## config.mk

```make
export PLATFORM = asap7
export DESIGN_NAME = lcd_line_streamer
export DESIGN_NICKNAME = d
export VERILOG_FILES = /design/src/rtl/lcd_stream_pkg.sv /design/src/rtl/lcd_line_bank.sv /design/src/rtl/lcd_line_streamer.sv
export SDC_FILE = /design/constraint.sdc
export NUM_CORES = 1
export LEC_CHECK = 0
export ABC_AREA = 1
export BUFFER_PORTS_ARGS = -buffer_cell BUFx4_ASAP7_75t_R
export CAP_MARGIN = 20
export CORE_MARGIN = 1
export CORE_UTILIZATION = 50
export CORNER = BC
export CTS_CLUSTER_SIZE = 40
export DETAILED_ROUTE_END_ITERATION = 8
export PLACE_DENSITY = 0.68
export SLEW_MARGIN = 20
export SYNTH_ARGS = -nofsm -noshare
export SYNTH_HDL_FRONTEND = slang
export SYNTH_HIERARCHICAL = 1
export SYNTH_MINIMUM_KEEP_SIZE = 0
export SYNTH_SLANG_ARGS = --single-unit
export TNS_END_PERCENT = 50
```

## constraint.sdc

```tcl
# times in ps, capacitances in fF
create_clock -name clk -period 255 [get_ports clk]
set_input_delay 12.75 -clock clk [delete_from_list [all_inputs] [get_ports clk]]
set_output_delay 12.75 -clock clk [all_outputs]
set_load 3 [all_outputs]
```

## src/rtl/lcd_stream_pkg.sv

```systemverilog
// Shared types and constants for the LCD scanline streamer.
`timescale 1ns/1ps
package lcd_stream_pkg;

  typedef enum logic [2:0] {
    ST_IDLE,
    ST_LHDR,
    ST_LNUM,
    ST_LDATA,
    ST_FHDR,
    ST_FNUM
  } stream_state_t;

  localparam logic [7:0] LINE_HDR  = 8'hA5;
  localparam logic [7:0] FRAME_HDR = 8'h5A;

  localparam int LCD_WIDTH_DEFAULT  = 160;
  localparam int LCD_HEIGHT_DEFAULT = 144;
  localparam int BYTES_PER_LINE     = LCD_WIDTH_DEFAULT / 4;

  function automatic int idx_width(input int width);
    return (width / 4 > 1) ? $clog2(width / 4) : 1;
  endfunction

  localparam int IDX_W = idx_width(LCD_WIDTH_DEFAULT);

endpackage

```

## src/rtl/lcd_line_bank.sv

```systemverilog
// Ping-pong line storage: 2-bit pixel writes into one bank, byte reads from the other.
`timescale 1ns/1ps
module lcd_line_bank
  import lcd_stream_pkg::*;
#(
  parameter int LCD_WIDTH = LCD_WIDTH_DEFAULT,
  parameter int IW        = idx_width(LCD_WIDTH)
) (
  input  logic          clk,
  input  logic          wr_en,
  input  logic          wr_bank,
  input  logic [7:0]    wr_x,
  input  logic [1:0]    wr_col,
  input  logic          rd_bank,
  input  logic [IW-1:0] rd_idx,
  output logic [7:0]    rd_data
);

  localparam int BPL = LCD_WIDTH / 4;

  logic [7:0] mem [2][BPL];

  // pixel 4k+j lives in bits [2j+1:2j] of byte k
  always_ff @(posedge clk) begin
    if (wr_en) begin
      mem[wr_bank][wr_x[IW+1:2]][{wr_x[1:0], 1'b0} +: 2] <= wr_col;
    end
  end

  assign rd_data = mem[rd_bank][rd_idx];

endmodule

```

## src/rtl/lcd_line_streamer.sv

```systemverilog
// Captures LCD scanlines into a ping-pong buffer and streams line / frame packets over valid/ready.
//   state    | meaning
//   ST_IDLE  | nothing to send, out_valid low
//   ST_LHDR  | line header byte 0xA5
//   ST_LNUM  | line number byte
//   ST_LDATA | packed pixel bytes from the read bank
//   ST_FHDR  | frame marker header 0x5A
//   ST_FNUM  | frame number byte
`timescale 1ns/1ps
module lcd_line_streamer
  import lcd_stream_pkg::*;
#(
  parameter int LCD_WIDTH  = LCD_WIDTH_DEFAULT,
  parameter int LCD_HEIGHT = LCD_HEIGHT_DEFAULT
) (
  input  logic       clk,
  input  logic       reset,
  input  logic       lcd_hblank,
  input  logic       lcd_vblank,
  input  logic       lcd_write,
  input  logic [1:0] lcd_col,
  input  logic [7:0] lcd_x,
  input  logic [7:0] lcd_y,
  output logic [7:0] out_data,
  output logic       out_valid,
  input  logic       out_ready,
  output logic       overflow,
  output logic [7:0] dropped_lines
);

  localparam int              BPL      = LCD_WIDTH / 4;
  localparam int              IW       = idx_width(LCD_WIDTH);
  localparam logic [8:0]      X_LIM    = 9'(LCD_WIDTH);
  localparam logic [8:0]      Y_LIM    = 9'(LCD_HEIGHT);
  localparam logic [IW-1:0]   LAST_IDX = IW'(BPL - 1);

  stream_state_t state, state_nx;
  logic [IW-1:0] idx;
  logic [7:0]    rd_data;

  logic       hblank_d, vblank_d, hb_rise, vb_rise;
  logic       wr_ok, dirty_now, commit, drop;
  logic       wr_bank, rd_bank;
  logic       line_dirty, line_pending;
  logic       frame_pending, frame_renew;
  logic [7:0] cur_line, line_now, pend_line;
  logic [7:0] frame_cnt, frame_num, fnum_hold;
  logic       accept, release_bank, frame_done;

  assign hb_rise = lcd_hblank & ~hblank_d;
  assign vb_rise = lcd_vblank & ~vblank_d;
  assign wr_ok   = lcd_write & ({1'b0, lcd_x} < X_LIM) & ({1'b0, lcd_y} < Y_LIM);

  // a write landing on the hblank edge still belongs to the line being closed
  assign dirty_now = line_dirty | wr_ok;
  assign line_now  = line_dirty ? cur_line : lcd_y;
  assign commit    = hb_rise & dirty_now & ~line_pending;
  assign drop      = hb_rise & dirty_now & line_pending;
  assign rd_bank   = ~wr_bank;

  assign accept       = out_valid & out_ready;
  assign release_bank = accept & (state == ST_LDATA) & (idx == LAST_IDX);
  assign frame_done   = accept & (state == ST_FNUM);

  lcd_line_bank #(
    .LCD_WIDTH (LCD_WIDTH),
    .IW        (IW)
  ) u_bank (
    .clk     (clk),
    .wr_en   (wr_ok),
    .wr_bank (wr_bank),
    .wr_x    (lcd_x),
    .wr_col  (lcd_col),
    .rd_bank (rd_bank),
    .rd_idx  (idx),
    .rd_data (rd_data)
  );

  always_ff @(posedge clk) begin
    if (reset) begin
      hblank_d      <= 1'b0;
      vblank_d      <= 1'b0;
      wr_bank       <= 1'b0;
      line_dirty    <= 1'b0;
      line_pending  <= 1'b0;
      cur_line      <= '0;
      pend_line     <= '0;
      overflow      <= 1'b0;
      dropped_lines <= '0;
      frame_pending <= 1'b0;
      frame_renew   <= 1'b0;
      frame_cnt     <= '0;
      frame_num     <= '0;
      fnum_hold     <= '0;
    end else begin
      hblank_d <= lcd_hblank;
      vblank_d <= lcd_vblank;

      if (wr_ok && !line_dirty) cur_line <= lcd_y;
      if (wr_ok) line_dirty <= 1'b1;
      if (hb_rise && dirty_now) line_dirty <= 1'b0;

      if (release_bank) line_pending <= 1'b0;
      if (commit) begin
        line_pending <= 1'b1;
        wr_bank      <= ~wr_bank;
        pend_line    <= line_now;
      end
      if (drop) begin
        overflow <= 1'b1;
        if (dropped_lines != 8'hFF) dropped_lines <= dropped_lines + 8'd1;
      end

      if (state == ST_FHDR && accept) fnum_hold <= frame_num;
      if (frame_done) begin
        frame_renew <= 1'b0;
        if (!frame_renew) frame_pending <= 1'b0;
      end
      // a newer marker arriving after the number byte is fixed must survive the FNUM handshake
      if (vb_rise) begin
        if (frame_pending && !frame_done) overflow <= 1'b1;
        frame_pending <= 1'b1;
        frame_num     <= frame_cnt;
        frame_cnt     <= frame_cnt + 8'd1;
        if ((state == ST_FNUM && !frame_done) || (state == ST_FHDR && accept)) frame_renew <= 1'b1;
      end
    end
  end

  always_ff @(posedge clk) begin
    if (reset) begin
      state <= ST_IDLE;
      idx   <= '0;
    end else begin
      state <= state_nx;
      if (state_nx != ST_LDATA) idx <= '0;
      else if (state == ST_LDATA && accept) idx <= idx + 1'b1;
    end
  end

  always_comb begin
    state_nx  = state;
    out_valid = 1'b1;
    out_data  = 8'h00;
    unique case (state)
      ST_IDLE: begin
        out_valid = 1'b0;
        if (line_pending || commit) state_nx = ST_LHDR;
        else if (frame_pending || vb_rise) state_nx = ST_FHDR;
      end
      ST_LHDR: begin
        out_data = LINE_HDR;
        if (accept) state_nx = ST_LNUM;
      end
      ST_LNUM: begin
        out_data = pend_line;
        if (accept) state_nx = ST_LDATA;
      end
      ST_LDATA: begin
        out_data = rd_data;
        if (release_bank) state_nx = ST_IDLE;
      end
      ST_FHDR: begin
        out_data = FRAME_HDR;
        if (accept) state_nx = ST_FNUM;
      end
      ST_FNUM: begin
        out_data = fnum_hold;
        if (accept) state_nx = ST_IDLE;
      end
      default: begin
        out_valid = 1'b0;
        state_nx  = ST_IDLE;
      end
    endcase
  end

endmodule

```

==> flow_summary.ini, run 1 <==
[sta]
tightest_slew_ps = 140
min_period_ps = 359
finalHoldViolCount = 0
fin_ws_ps = -104
clock.fmax_ghz = 2.78
slew_violations = 0
finalCritPeriodShare_pct = 141
skew_ps = 7.20
relSlewSlack_pct = 56.2
final-setup-viol-count = 626
grt_setup_unrepaired = yes

[critical_path]
r2r_start = wr_bank
critPathLaunchType = flip-flop
critPathCapture = out_data[3]
required_ps = 242
cp_max_fo = 8
criticalPathCategory = flip-flop to output pin
r2r_end = u_bank/mem[0][228]
ff2ff_setup_slack_ps = -35
ff2ff_path_depth = 15
end_kind = output pin
cp-startpoint = wr_bank
crit_arrival_ps = 347

[route]
drt_wl_total_um = 12400
wl_per_cell_um = 2.65
first_pass_iters = 6
via_per_inst = 8.01
ant_nets = 0
drc_errors = 0
dr.first_iter.drc_count = 619
num_vias = 37541

[pwr]
power_density_nw_per_um2 = 14700
ir_drop_mv = 6.06
power_w = 0.00854
p_leak_nw = 412

[logic_synthesis]
synthesis.area_um2 = 528
ys.warnings.count = 33
syn-num-nets = 4241
yosysTopAreaCell = DFFHQNx1
synthDistinctLibCells = 42
synth_most_common_cell = AO21x1
async_flop_share_pct = 0
synth_cells = 4217
synth_top_area_share_pct = 38.9
synth_top_flop_cell = DFFHQNx1
yosys_register_bits = 705
syn_avg_cell_area_um2 = 0.125
yosysSeqAreaShare_pct = 38.9
synth_common_cells = AO21x1, NOR2x1, DFFHQNx1
netlist_top_cells_area = DFFHQNx1, AO21x1, NOR2x1

[place]
io_buffers = 41
dp_hpwl_um = 8100
pre_cts_slack_ps = -30.0
gp_congestion = 0.580

[run_status]
violations = negative setup slack
status = finished with violations

[clock_tree]
clock_latency_ps = 77
cts_sinks = 705
clkTransAtPathRegs_ps = 14
cts_max_level = 2
clockBufferDepth = 3
cts_buffers = 38
cts_tree = done
cts_root_buf = BUFx8

[hold_path]
hold_class = input pin to flip-flop

[finish]
antenna_cells = 0
areaGrowthSynthToFinish_pct = 9.76
layout.nets = 4382
drive_gt1_share_pct = 20.1

[die]
core_um2 = 1050
die-area_um2 = 1190
die_height_um = 34.5
die_x_um = 34.5
io-pin-count = 42
initial_core_util_pct = 50.3
num_rows = 120

[global_routing]
grt_pass1_wl_um = 18100
overflow = 0
first_global_vias = 32784
grt_usage_pct = 11.8
grt_max_degree = 79

[flow_run]
drv_cap = 0
[sequential cells by signal (all words and copies together), names as in the netlist, 3 cells and up]
register,count
cur_line,8
dropped_lines,8
fnum_hold,8
frame_cnt,8
frame_num,8
idx,6
pend_line,8
state,3
u_bank/mem,640
[power by group]
part           total, W  switching, W  internal [W]
clock network   0.00316       0.00153       0.00163
logic          0.000971      0.000530      0.000440
registers       0.00442     0.0000871       0.00433
total           0.00854       0.00215       0.00639
[worst max-delay path: stages (launching register included)]
cell	delay [ps]
DFFHQNx3	52
BUFx6f	20
BUFx12f	17
BUFx12f	15
BUFx12f	13
AND2x4	13
AOI211x1	10
NOR2x1	13
NOR2x1	10
OAI21x1	13
NAND2x1	19
AOI21x1	14
OAI21x1	13
AO221x1	23
BUFx4f	16
[timing repair]
| action | in CTS | in global routing |
|---|---|---|
| hold buffers | 68 | 0 |
| setup buffers | 10 | 31 |
| gates resized for setup | 32 | 201 |
| gates cloned | 4 | 21 |
| endpoints found under the setup margin | 8 | 343 |
| endpoints found under the hold margin | 95 | 0 |
| pin swaps | 15 | 34 |
[kinds of logic (layout without fill, tap and decap cells)]
logic type | count (synthesis) | count (layout) | synth area share [%]
flip-flops | 705 | 705 | 38.9
AO/OA/AOI/OAI | 1465 | 1465 | 28.2
XOR/XNOR | 10 | 10 | 0.303
buffers and inverters | 507 | 674 | 6.62
AND/OR/NAND/NOR | 1530 | 1530 | 26.0
[cell type report]
type / instances / area, um2
clock inverter: 9 / 0.846
timing repair buffer: 389 / 47.7
tap: 301 / 8.78
fill: 5293 / 472
timing repair inverter: 3 / 0.365
clock buffer: 57 / 14.7
multi-input combinational: 3005 / 292
sequential: 705 / 206
inverter: 216 / 10.2
[metrics by stage]
step           setup TNS [ps]  hold WS, ps  area, um2  std cells  util (%)
2_1_floorplan               0         14.9        528       4217         -
3_3_place_gp             -172         32.8        542       4485      51.6
3_5_place_dp             -178         32.8        542       4485      51.6
4_1_cts                  -826       0.0874        566       4633      53.9
5_1_grt                -20286         1.98        580       4685      55.2
6_report               -14358         7.69        580       4685      55.2
[placed cells by master (no fill, tap or decap), drive strengths merged]
cell	n
AO21	858
INV	228
OAI21	314
AOI221	1
NAND2	144
DFFHQN	705
AOI211	40
OR3	3
NOR3	2
NAND3	11
AO221	8
AOI22	6
OAI22	26
BUF	446
OA21	32
NOR2	807
OA211	17
AND4	1
OR4	3
OR2	16
AOI21	163
AND2	174
AND3	369
XOR2	10
[how the worst min path moves through the flow]
stage          cells past startpoint                 end        from  slack (ps)
2_1_floorplan                      1            hblank_d  lcd_hblank          15
3_3_place_gp                       2            hblank_d  lcd_hblank          33
3_5_place_dp                       2            vblank_d  lcd_vblank          33
4_1_cts                            7        pend_line[1]    lcd_y[1]        0.09
5_1_grt                            5  u_bank/mem[0][315]    lcd_x[0]           2
6_report                           5  u_bank/mem[0][318]    lcd_x[0]           8
[layer usage]
| metal | share of wire [%] | GRT usage [%] | wire (um) |
|---|---|---|---|
| M7 | 0 | 0 | 0 |
| M6 | 0 | 0 | 0 |
| M5 | 1.8 | 1.73 | 225 |
| M4 | 9.0 | 1.91 | 1120 |
| M3 | 49 | 24.5 | 6130 |
| M2 | 40 | 29.1 | 4920 |
Note: power is estimated with default switching activity, not from simulation.
==> inputs of run 2 (changes only) <==
Settings changed: CORE_ASPECT_RATIO set to 0.5, CORE_MARGIN 1 to not set.
==> flow_summary.ini, run 2 (synthesis gave the netlist of run 1 again) <==
[route]
ant_nets = 0
drc_errors = 0
drt_wl_total_um = 12500
dr.first_iter.drc_count = 830
wl_per_cell_um = 2.74
first_pass_iters = 4
via_per_inst = 8.28
num_vias = 37688

[die]
initial_core_util_pct = 50.8
io-pin-count = 42
core_um2 = 1040
die-area_um2 = 1200
die_height_um = 25.0
die_x_um = 48.0
num_rows = 84

[pwr]
cellInternalPower_w = 0.00697
swShare_pct = 23.2
p_sw_w = 0.00211
power_density_nw_per_um2 = 15800
clkPwrFrac_pct = 41.5
power_w = 0.00908
seq_power_share_pct = 48.6
p_leak_nw = 405
ir_drop_mv = 6.57
power_frac_comb_pct = 9.9

[place]
gp_congestion = 0.583
dp_cells = 4407
dp_hpwl_um = 8460
io_buffers = 41
pre_cts_slack_ps = -39.4

[sta]
skew_ps = 6.07
finalCritPeriodShare_pct = 143
slew_violations = 0
grt_setup_unrepaired = yes
fin_ws_ps = -110
final-setup-viol-count = 219
clock.fmax_ghz = 2.74
tightest_slew_ps = 112
relSlewSlack_pct = 65.0
min_period_ps = 365
finalHoldViolCount = 0

[finish]
drive_gt1_share_pct = 21.2
areaGrowthSynthToFinish_pct = 8.63
layout.nets = 4339
largest_reg_flops = 640
fin_cells = 4552
utilization_pct = 55.1
mostFrequentLayoutCells = AO21x1, NOR2x1, DFFHQNx1, OAI21x1
final_common_cell = AO21x1
antenna_cells = 0

[global_routing]
grt_pass1_wl_um = 18700
first_global_vias = 33298
grt_usage_pct = 12.2
grt_max_degree = 42
overflow = 0

[clock_tree]
clockBufferDepth = 3
cts_sinks = 705
cts_root_buf = BUFx16f
cts_max_level = 2
clkTransAtPathRegs_ps = 16
clock_latency_ps = 66
cts_buffers = 35
cts_tree = done

[critical_path]
critPathLaunchType = flip-flop
cp_max_fo = 25
crit_arrival_ps = 352
required_ps = 242
criticalPathCategory = flip-flop to output pin
end_kind = output pin

[hold_path]
hold_class = input pin to flip-flop

[run_status]
violations = negative setup slack
status = finished with violations

[flow_run]
drv_cap = 0
run 2: cell count changes in the layout (fill, tap and decap cells not counted), moves of 4 or more:
cell     previous run  this run
AND3x1            245       165
BUFx12              4         9
NAND2x2             7        12
AND3x4             25         9
BUFx2              75        68
BUFx16f            37         5
BUFx12f            35        23
AND3x2             99       195
BUFx8               5         0
BUFx24              3        34
NAND2x1           137       132
BUFx4f             17        21
BUFx6f            113        93
run 2: worst max-delay path, cell delays in order, from the launching register on:
cell and delay (ps):
DFFHQNx3 56, BUFx12f 20, INVx8 10, BUFx12f 16
BUFx12f 18, BUFx3 22, AO21x1 14, AND3x1 21
OAI22x1 11, NAND2x1 11, OAI21x1 11, AO221x1 26
BUFx4f 17
run 2: worst paths after layout:
check | from | end | slack, ps | cells past startpoint
max reg2reg | wr_bank | u_bank/mem[1][156] | -12 | 9
min | lcd_col[1] | u_bank/mem[1][315] | 10 | 4
max | wr_bank | out_data[2] | -110 | 12
min reg2reg | pend_line[1] | pend_line[1] | 36 | 1
run 2: through the flow:
stage,hold WS (ps),setup TNS [ps],instance area (um2)
finish,9.67,-1539,574
CTS,0.308,-839,568
global route,6.96,-4395,574
global placement,32.9,-3894,540
floorplan,14.9,0,528
detailed placement,32.9,-4776,540
run 2: layout make-up:
type	count	area, um2
Inverter	216	10.1
Clock buffer	57	19.4
Tap cell	211	6.15
Multi-Input combinational cell	3005	292
Timing Repair inverter	1	0.0875
Sequential cell	705	206
Clock inverter	6	0.467
Timing Repair Buffer	351	40.7
Fill cell	5134	467
run 2: power groups by stage:
stage | clock [W] | sequential (W) | combinational (W)
floorplan | 0 | 0.00456 | 0.000668
global placement | 0 | 0.00457 | 0.000815
global route | 0.00388 | 0.00441 | 0.000936
detailed placement | 0 | 0.00457 | 0.000818
finish | 0.00377 | 0.00441 | 0.000903
CTS | 0.00377 | 0.00442 | 0.000869
run 2: timing repair:
item,CTS,global route
setup buffers,4,7
gates cloned,5,4
hold buffers,62,0
endpoints found under the hold margin,81,0
setup endpoints to repair,591,593
gates resized for setup,59,216
pin swaps,7,26
run 2: per-layer routing:
metal | GRT usage, % | vias to the layer above | wire length, um
M7 | 0 | - | 0
M6 | 0 | 0 | 0
M5 | 1.20 | 0 | 130
M4 | 3.08 | 118 | 1450
M3 | 24.4 | 2321 | 5850
M2 | 30.6 | 20923 | 5050
M1 | - | 14326 | -
==> inputs of run 3 (changes only) <==
==> constraint.sdc (replaced) <==
# times in ps, capacitances in fF
create_clock -name clk -period 255 [get_ports clk]
set_input_delay 12.75 -clock clk [delete_from_list [all_inputs] [get_ports clk]]
set_output_delay 12.75 -clock clk [all_outputs]
set_load 2 [all_outputs]
==> flow_summary.ini, run 3 (synthesis gave the netlist of run 1 again) <==
[finish]
fin_cells = 4533
antenna_cells = 0
drive_gt1_share_pct = 17.2
layout.nets = 4322
largest_reg_flops = 640
mostFrequentLayoutCells = AO21x1, NOR2x1, DFFHQNx1, AND3x1, OAI21x1
final_common_cell = AO21x1
utilization_pct = 54.6
areaGrowthSynthToFinish_pct = 7.50

[route]
ant_nets = 0
dr.first_iter.drc_count = 739
route.m4.wl_um = 1460
drc_errors = 0
first_pass_iters = 4
wl_m2_um = 4980
m3_length_um = 5820
via_per_inst = 8.22
drt_wl_total_um = 12400
num_vias = 37260
wl_per_cell_um = 2.73

[global_routing]
grt_pass1_wl_um = 18500
grt_usage_pct = 12.1
overflow = 0
grt_max_degree = 39
first_global_vias = 32935

[sta]
min_period_ps = 361
slew_violations = 0
tns_ps = -808
tightest_slew_ps = 123
skew_ps = 7.68
holdWs_ps = 6.05
final-setup-viol-count = 8
grt_setup_unrepaired = yes
clock.fmax_ghz = 2.77
finalCritPeriodShare_pct = 142
finalHoldViolCount = 0
relSlewSlack_pct = 61.5
fin_ws_ps = -106

[critical_path]
required_ps = 242
cp_max_fo = 17
r2r_end = idx[5]
ff2ff_path_depth = 9
ff2ff_setup_slack_ps = 9
r2r_start = idx[0]
criticalPathCategory = flip-flop to output pin
critPathLaunchType = flip-flop
crit_arrival_ps = 348
end_kind = output pin

[place]
gp_congestion = 0.582
dp_cells = 4396
dp_hpwl_um = 8470
io_buffers = 41
pre_cts_slack_ps = -32.6

[clock_tree]
clkTransAtPathRegs_ps = 17
cts_buffers = 35
cts_root_buf = BUFx16f
cts_tree = done
cts_max_level = 2
cts_sinks = 705
clockBufferDepth = 3
clock_latency_ps = 70

[die]
die-area_um2 = 1200
die_height_um = 25.0
num_rows = 84
io-pin-count = 42
initial_core_util_pct = 50.8
core_um2 = 1040
die_x_um = 48.0

[pwr]
ir_drop_mv = 9.32
power_density_nw_per_um2 = 15900
p_leak_nw = 396

[hold_path]
min_to = u_bank/mem[0][317]
hold_start = lcd_col[1]
hold_path_depth = 4
hold_class = input pin to flip-flop

[run_status]
violations = negative setup slack
status = finished with violations

[flow_run]
drv_cap = 0
-- run 3: timing repair --
item	CTS	global route
setup endpoints to repair	213	563
hold buffers	62	0
pin swaps	5	8
resized for setup	23	46
setup buffers	3	6
cloned	2	3
hold endpoints to repair	81	0
-- run 3: critical path, cell delays in order, from the launching register on --
cell and delay [ps]:
DFFHQNx3 58, BUFx6f 22, BUFx12f 17, BUFx3 26
AO21x1 15, AO21x1 15, AND3x1 15, OAI21x1 16
AOI21x1 14, OAI21x1 12, AO221x1 27, BUFx4 21
-- run 3: routing by layer --
layer,GRT usage [%],vias to the layer above
M5,1.07,2
M7,0,-
M2,30.3,20681
M1,-,14290
M4,3.34,109
M6,0,0
M3,24.1,2178
-- run 3: power by group --
group | switching, W | total (W) | internal [W] | leakage, nW
combinational | 0.000502 | 0.000873 | 0.000371 | 285
sequential | 0.0000874 | 0.00441 | 0.00432 | 90.5
clock | 0.00154 | 0.00374 | 0.00220 | 19.8
-- run 3: layout make-up --
| cell class | instances | area, um2 |
|---|---|---|
| Clock buffer | 53 | 18.6 |
| Clock inverter | 8 | 1.17 |
| Fill cell | 5135 | 473 |
| Inverter | 216 | 10.2 |
| Multi-Input combinational cell | 3005 | 289 |
| Sequential cell | 705 | 206 |
| Tap cell | 211 | 6.15 |
| Timing Repair Buffer | 334 | 37.6 |
| Timing Repair inverter | 1 | 0.0875 |
-- run 3: metrics by stage --
| stage | instance area, um2 | power, W |
|---|---|---|
| floorplan | 528 | 0.00522 |
| global placement | 539 | 0.00537 |
| detailed placement | 539 | 0.00538 |
| CTS | 566 | 0.00902 |
| global route | 568 | 0.00918 |
| finish | 568 | 0.00902 |
-- run 3: how the worst max path moves through the flow --
stage | startpoint | endpoint | slack (ps) | cells after the start
after floorplan | wr_bank | out_data[5] | 27 | 11
after global placement | wr_bank | out_data[4] | -30 | 11
after detailed placement | wr_bank | out_data[6] | -33 | 12
after CTS | wr_bank | out_data[6] | -106 | 13
after global routing | wr_bank | out_data[2] | -117 | 12
final | wr_bank | out_data[2] | -106 | 11
